`config.mk`:
```
export PLATFORM = ihp-sg13g2
export DESIGN_NAME = mlp_stream_sequencer
export DESIGN_NICKNAME = d
export VERILOG_FILES = /design/src/rtl/mlp_stream_sequencer.sv
export SDC_FILE = /design/constraint.sdc
export NUM_CORES = 2
export LEC_CHECK = 0
export BUFFER_PORTS_ARGS = -buffer_cell sg13g2_buf_2
export CORE_ASPECT_RATIO = 0.5
export CORE_MARGIN = 25
export CORE_UTILIZATION = 56
export DETAILED_ROUTE_END_ITERATION = 7
export GPL_TIMING_DRIVEN = 0
export MAX_ROUTING_LAYER = Metal4
export PLACE_DENSITY = 0.78
export RECOVER_POWER = 50
export SLEW_MARGIN = 20
export SYNTH_ARGS = -nofsm -noshare
export SYNTH_HDL_FRONTEND = slang
export SYNTH_SLANG_ARGS = --single-unit
```
`constraint.sdc`:
```
create_clock -name clk -period 3.16 [get_ports clk]
set_input_delay 0.632 -clock clk [delete_from_list [all_inputs] [get_ports clk]]
set_output_delay 0.632 -clock clk [all_outputs]
set_load 0.01 [all_outputs]
```
`src/rtl/mlp_stream_sequencer.sv`:
```
// mlp_stream_sequencer: assembles activation and weight rows from a beat
// stream using internal row/beat/layer counters, hands weight rows to the
// compute array, then drains the result matrix as a backpressured stream.
//
// state    | meaning
// ---------+-----------------------------------------------------------
// IDLE     | waiting for start_i
// LOAD0    | layer 0: per row, BPR activation beats then BPR weight beats
// LOADW    | layers 1..L-1: BPR weight beats per row
// WAIT_CMP | load finished, waiting for cmp_done_i
// DRAIN    | reading result rows and emitting them as beats
module mlp_stream_sequencer #(
  parameter int N      = 16,
  parameter int DW     = 16,
  parameter int LANES  = 2,
  parameter int LAYERS = 8
) (
  input  logic                           clk,
  input  logic                           rst_n,
  input  logic                           start_i,
  input  logic [$clog2(LAYERS+1)-1:0]    cfg_layers_i,
  input  logic                           in_valid_i,
  output logic                           in_ready_o,
  input  logic                           in_type_i,
  input  logic [LANES*DW-1:0]            in_payload_i,
  output logic                           act_we_o,
  output logic [$clog2(N)-1:0]           act_row_o,
  output logic [N*DW-1:0]                act_data_o,
  output logic                           w_valid_o,
  input  logic                           w_ready_i,
  output logic [N*DW-1:0]                w_row_o,
  output logic [$clog2(N)-1:0]           w_idx_o,
  output logic [$clog2(LAYERS)-1:0]      w_layer_o,
  input  logic                           cmp_done_i,
  output logic                           res_rd_en_o,
  output logic [$clog2(N)-1:0]           res_rd_row_o,
  input  logic [N*DW-1:0]                res_rd_data_i,
  output logic                           res_valid_o,
  input  logic                           res_ready_i,
  output logic [LANES*DW-1:0]            res_payload_o,
  output logic                           res_last_o,
  output logic                           busy_o,
  output logic                           err_o
);

  localparam int BPR    = N / LANES;
  localparam int BEAT_W = LANES * DW;
  localparam int BW     = (BPR > 1) ? $clog2(BPR) : 1;
  localparam int RW     = $clog2(N);
  localparam int LW     = $clog2(LAYERS);
  localparam int CW     = $clog2(LAYERS + 1);

  localparam logic [BW-1:0] BEAT_LAST = BW'(BPR - 1);
  localparam logic [RW-1:0] ROW_LAST  = RW'(N - 1);

  typedef enum logic [2:0] {
    S_IDLE,
    S_LOAD0,
    S_LOADW,
    S_WAIT_CMP,
    S_DRAIN
  } state_t;

  state_t          state;
  logic [BW-1:0]   beat_cnt;
  logic [RW-1:0]   row_cnt;
  logic [LW-1:0]   layer_cnt;
  logic [CW-1:0]   layers_left;
  logic            phase_act;
  logic            load_done;
  logic [N*DW-1:0] asm_q;
  logic [N*DW-1:0] asm_next;
  logic [N*DW-1:0] drain_buf;
  logic            rd_pend;
  logic [RW-1:0]   drain_row;
  logic [BW-1:0]   drain_beat;
  logic [BW-1:0]   drain_beat_nx;
  logic [BEAT_W-1:0] drain_slice_nx;
  logic [CW-1:0]   cfg_clamped;

  logic in_load, accept, exp_type, type_ok, w_hs, res_hs, final_layer;

  assign in_load     = (state == S_LOAD0) || (state == S_LOADW);
  assign in_ready_o  = in_load && !load_done && !(w_valid_o && !w_ready_i);
  assign busy_o      = (state != S_IDLE);
  assign accept      = in_valid_i && in_ready_o;
  assign exp_type    = (state == S_LOAD0) && phase_act;
  assign type_ok     = (in_type_i == exp_type);
  assign w_hs        = w_valid_o && w_ready_i;
  assign res_hs      = res_valid_o && res_ready_i;
  // layers_left counts down to zero on the final layer
  assign final_layer = (layers_left == '0);

  // Row assembly buffer with the current beat merged in at its lane slot
  always_comb begin
    asm_next = asm_q;
    asm_next[int'(beat_cnt)*BEAT_W +: BEAT_W] = in_payload_i;
  end

  // Clamp requested layer count into 1..LAYERS
  always_comb begin
    cfg_clamped = cfg_layers_i;
    if (cfg_layers_i == '0)
      cfg_clamped = CW'(1);
    else if (cfg_layers_i > CW'(LAYERS))
      cfg_clamped = CW'(LAYERS);
  end

  // Next result beat slice out of the captured row
  always_comb begin
    drain_beat_nx  = drain_beat + 1'b1;
    drain_slice_nx = drain_buf[int'(drain_beat_nx)*BEAT_W +: BEAT_W];
  end

  // Sequencer FSM with all counters and registered outputs
  always_ff @(posedge clk) begin
    if (!rst_n) begin
      state         <= S_IDLE;
      beat_cnt      <= '0;
      row_cnt       <= '0;
      layer_cnt     <= '0;
      layers_left   <= '0;
      phase_act     <= 1'b0;
      load_done     <= 1'b0;
      asm_q         <= '0;
      drain_buf     <= '0;
      rd_pend       <= 1'b0;
      drain_row     <= '0;
      drain_beat    <= '0;
      act_we_o      <= 1'b0;
      act_row_o     <= '0;
      act_data_o    <= '0;
      w_valid_o     <= 1'b0;
      w_row_o       <= '0;
      w_idx_o       <= '0;
      w_layer_o     <= '0;
      res_rd_en_o   <= 1'b0;
      res_rd_row_o  <= '0;
      res_valid_o   <= 1'b0;
      res_payload_o <= '0;
      res_last_o    <= 1'b0;
      err_o         <= 1'b0;
    end else begin
      act_we_o    <= 1'b0;
      res_rd_en_o <= 1'b0;
      rd_pend     <= res_rd_en_o;
      case (state)
        S_IDLE: begin
          if (start_i) begin
            err_o       <= 1'b0;
            layers_left <= cfg_clamped - 1'b1;
            beat_cnt    <= '0;
            row_cnt     <= '0;
            layer_cnt   <= '0;
            phase_act   <= 1'b1;
            load_done   <= 1'b0;
            state       <= S_LOAD0;
          end
        end
        S_LOAD0, S_LOADW: begin
          if (w_hs) w_valid_o <= 1'b0;
          // load_done blocks further beats, so the handoff is the last event
          if (w_hs && load_done) begin
            load_done <= 1'b0;
            state     <= S_WAIT_CMP;
          end
          if (accept) begin
            if (!type_ok) begin
              err_o <= 1'b1;
            end else begin
              asm_q <= asm_next;
              if (beat_cnt != BEAT_LAST) begin
                beat_cnt <= beat_cnt + 1'b1;
              end else begin
                beat_cnt <= '0;
                if (exp_type) begin
                  act_we_o   <= 1'b1;
                  act_row_o  <= row_cnt;
                  act_data_o <= asm_next;
                  phase_act  <= 1'b0;
                end else begin
                  w_valid_o <= 1'b1;
                  w_row_o   <= asm_next;
                  w_idx_o   <= row_cnt;
                  w_layer_o <= layer_cnt;
                  if (row_cnt != ROW_LAST) begin
                    row_cnt   <= row_cnt + 1'b1;
                    phase_act <= (state == S_LOAD0);
                  end else begin
                    row_cnt   <= '0;
                    phase_act <= 1'b0;
                    if (final_layer) begin
                      load_done <= 1'b1;
                    end else begin
                      layer_cnt   <= layer_cnt + 1'b1;
                      layers_left <= layers_left - 1'b1;
                      state       <= S_LOADW;
                    end
                  end
                end
              end
            end
          end
        end
        S_WAIT_CMP: begin
          if (cmp_done_i) begin
            drain_row    <= '0;
            drain_beat   <= '0;
            res_rd_en_o  <= 1'b1;
            res_rd_row_o <= '0;
            state        <= S_DRAIN;
          end
        end
        S_DRAIN: begin
          if (rd_pend) begin
            drain_buf     <= res_rd_data_i;
            drain_beat    <= '0;
            res_valid_o   <= 1'b1;
            res_payload_o <= res_rd_data_i[BEAT_W-1:0];
            res_last_o    <= (drain_row == ROW_LAST) && (BPR == 1);
          end else if (res_hs) begin
            if (drain_beat != BEAT_LAST) begin
              drain_beat    <= drain_beat_nx;
              res_payload_o <= drain_slice_nx;
              res_last_o    <= (drain_row == ROW_LAST) && (drain_beat_nx == BEAT_LAST);
            end else begin
              res_valid_o <= 1'b0;
              res_last_o  <= 1'b0;
              drain_beat  <= '0;
              if (drain_row == ROW_LAST) begin
                state <= S_IDLE;
              end else begin
                drain_row    <= drain_row + 1'b1;
                res_rd_en_o  <= 1'b1;
                res_rd_row_o <= drain_row + 1'b1;
              end
            end
          end
        end
        default: state <= S_IDLE;
      endcase
    end
  end

endmodule

```
==> results.rst <==
.. list-table::
   :header-rows: 1

   * - Metric
     - Value
   * - Summed negative setup slack over all endpoints
     - 0 ps
   * - Vias in the first global route
     - approximately 46000
   * - Top FF cell, synth
     - dfrbpq_1
   * - Instance area at placement
     - 0.116 mm²
   * - Total routed wirelength
     - approximately 310 mm
   * - Count of clock tree sinks
     - 1100
   * - All-Layer GR Usage
     - between 20% and 30%
   * - Number of max-fanout violations in the final report
     - 1
   * - Largest driver fanout on the critical path
     - 8
   * - Worst Skew
     - about 27 ps
   * - Final-report setup violation count
     - 0
   * - Arrival time at the worst endpoint
     - 2320 ps
   * - Max_slew headroom
     - 72.2%
   * - TritonCTS clock tree
     - built
   * - Post-route cell area
     - 0.123 mm²
   * - Compound-gate portion of the synthesized area
     - around 7.2%
   * - Vias post-DR
     - 47600
   * - Antenna violation net count after detailed routing
     - 0
   * - Depth of the most critical reg-to-reg path
     - 14
   * - Cell variety after synth
     - 32
   * - Clk pwr share
     - 40.3%
   * - Global route overflow
     - 0
   * - Number of standard-cell rows in the floorplan
     - 77
   * - Fmax achieved
     - 0.339 GHz
   * - DR DRC count
     - 0
   * - Detailed-routing wirelength on Metal2
     - 161 mm
   * - Pin count of the biggest net entering global routing
     - 17
   * - Wire length on Metal3
     - 121 mm
   * - Final worst-path cycle share
     - 93.5%
   * - Hold/Removal Path Class
     - register to register
   * - Total number of tap cells
     - 0
   * - Power dissipated by switching net loads
     - 5.47 mW
   * - Insertion delay of the later-clocked pin in the worst-skew pair
     - 430 ps
   * - Leading cell type in the layout, fill and taps excluded
     - buf_1
   * - Status
     - finished with violations
   * - Minimum period implied by the final worst setup slack
     - 2950 ps
   * - Highest metal layer with signal wires
     - Metal4
   * - Clock Tree Root
     - buf_16
   * - Yosys reg bits
     - 1100
   * - Unrepaired setup endpoints after global routing
     - no
   * - Switching part of the total power
     - between 15 and 20%
   * - Number of warnings issued by yosys
     - 1
   * - Data required, critical path
     - 2530 ps
   * - Die area
     - 0.221 mm²
   * - Final hold viol count
     - 0
   * - Sequential area share after synthesis
     - 55.2%
   * - Critical path class
     - register to output pin
   * - Hpwl dp
     - 242 mm
   * - Starting density of the core
     - 56.9%
   * - Setup crit end kind
     - output pin
   * - Starting DRT DRC Count
     - 4026
   * - TritonCTS buffer count
     - approximately 190
   * - Total Nets Final
     - 7931
   * - First drt pass iteration count
     - 5
   * - Post-Syn Instances
     - 5119
   * - Diodes inserted
     - 0
   * - Die height
     - 345 µm
   * - Sequential share of power
     - 56.0%
   * - Antenna violations before repair
     - 1
   * - DR vias/cell
     - 6.24
   * - Most area-hungry cell type in the Yosys netlist
     - dfrbpq_1
   * - # IOs
     - ~870
   * - Count of cells along the worst hold path
     - 1
   * - Slew at the pin closest to its max-slew limit
     - roughly 700 ps
   * - Clock Pin Slew Worst Setup and Hold Paths
     - 30 ps
   * - Number of max-slew violations in the final report
     - 0
   * - Layout cell share with drive strength beyond 1
     - 7.71%
   * - Count of max-cap constraint violations
     - 0
   * - Post CTS Setup Buffer Count
     - 0
   * - Post-Synthesis Cell Area
     - 0.0975 mm²
   * - Xor/xnor share of the synthesized area
     - 0.0893%
   * - Area fraction in and, or, nand and nor cells after synthesis
     - between 15 and 20%
   * - Dominant combinational cell family by area after synthesis
     - simple AND/OR/NAND/NOR gates
   * - Post-CTS resize count
     - 0
   * - Leading cell types in the layout, fill and taps excluded
     - buf_1 (1343), dfrbpq_1 (1100), tiehi (1100)
   * - Area share of the leading cell type in the synthesized netlist
     - 55.2%
   * - Final RePlAce weighted congestion
     - 0.666
   * - Clock buffer depth
     - 4
   * - WL Metal4
     - 25.3 mm
   * - Wire length per cell
     - 40.3 µm
   * - Comb pwr share
     - 3.7%
   * - Top post-synthesis cells by area
     - dfrbpq_1 (55%), mux2_1 (15%), a21oi_1 (5.2%), and2_1 (4.9%), nand2b_1 (4.8%)
   * - Synth-to-layout area growth
     - 26.6%
   * - Int Power
     - 28.4 mW
   * - Power per standard cell area
     - 274 mW/mm²
   * - Hold buffer count at cts
     - 0
   * - Die extent in x
     - 640 µm
   * - IO Port Bufs
     - between 800 and 900
   * - Area inside the core boundary
     - 0.172 mm²
   * - First-pass GRT wire length
     - 423 mm
   * - Leakage power
     - 3770 nW
   * - H-tree Lvls
     - 5
   * - Failing checks
     - fanout limit
   * - Fraction of synthesized area in multiplexers
     - 15.4%
   * - Synthesized area per cell
     - 19.1 µm²
   * - Worst Setup Start Kind
     - register
   * - Worst voltage drop across the vdd grid
     - 0.00791 V
cells in the mapped netlist, drive strengths merged, types with 4 or more instances:
master and count:
a21o 11, a21oi 556, a221oi 34, a22oi 32, and2 524, and3 4
buf 515, dfrbpq 1100, inv 23, mux2 796, mux4 14, nand2 565
nand2b 515, nand3 81, nand3b 7, nand4 21, nor2 56, nor2b 64
nor3 52, nor4 7, o21ai 108, or2 20, xnor2 4
kinds of logic after synthesis:
group | after synthesis
AOI/OAI and AO/OA | 741
xor gates and xnor gates | 6
buffers and inverters | 538
DFF | 1100
muxes | 810
other | 1
and+or+nand+nor | 1923
critical path: stages, from the launching register on:
cell	delay, ps
dfrbpq_1	160
buf_1	100
buf_1	190
xnor2_1	130
nor2_1	70
buf_1	210
buf_2	170
buf_1	210
buf_1	210
buf_2	190
and2_1	150
buf_2	100
metal layers:
metal   global-route usage, %  vias to the layer above
Metal5                      -                        -
Metal4                   1.98                        0
Metal3                   24.5                     2579
Metal2                   45.3                    23100
Metal1                      -                    22000
cell type report:
cell class | count | area (µm²)
inverter | 23 | 125
sequential | 1100 | 53900
clock inverter | 1 | 10.9
buffer | 515 | 4640
multi-input combinational | 3480 | 38500
clock buffer | 197 | 8940
fill | 7774 | 48100
tie | 1100 | 7980
timing repair buffer | 1224 | 9370
state kept, by name, summed over array words and instances (netlist names), 3 cells and up:
name,count
act_data_o,256
asm_q,256
drain_buf,256
w_row_o,256
res_payload_o,32
act_row_o,4
drain_row,4
layers_left,4
row_cnt,4
w_idx_o,4
beat_cnt,3
drain_beat,3
layer_cnt,3
state,3
w_layer_o,3
through the flow:
stage | hold slack (ps) | power (mW) | utilization, % | setup WS (ps) | std cells
3_3_place_gp | 271 | 20.2 | 65.9 | 690 | 7049
2_1_floorplan | 260 | 19.7 | - | 1360 | 6218
5_1_grt | 210 | 34.4 | 72.0 | 52.8 | 7640
6_report | 259 | 33.8 | 72.0 | 206 | 7640
4_1_cts | 229 | 33.7 | 72.8 | 92.4 | 7637
3_5_place_dp | 268 | 20.3 | 67.6 | 204 | 7439
power by group through the flow:
stage / Clock [mW] / Combinational (mW) / Sequential (mW)
2_1_floorplan: 0 / 0.604 / 19.1
3_3_place_gp: 0 / 1.08 / 19.1
3_5_place_dp: 0 / 1.18 / 19.1
4_1_cts: 13.6 / 1.19 / 19.0
5_1_grt: 14.1 / 1.32 / 18.9
6_report: 13.6 / 1.25 / 19.0
path summary, 6_finish.rpt:
| kind | from | end | slack, ps |
|---|---|---|---|
| setup / recovery | state[1]$_SDFFE_PN0P_ | in_ready_o | 210 |
| hold / removal | res_rd_en_o$_SDFF_PN0_ | rd_pend$_SDFF_PN0_ | 260 |
| setup reg to reg | state[1]$_SDFFE_PN0P_ | act_data_o[196]$_SDFFE_PN0P_ | 300 |
| hold reg to reg | res_rd_en_o$_SDFF_PN0_ | rd_pend$_SDFF_PN0_ | 260 |
Power figures use the tool's default switching activity.
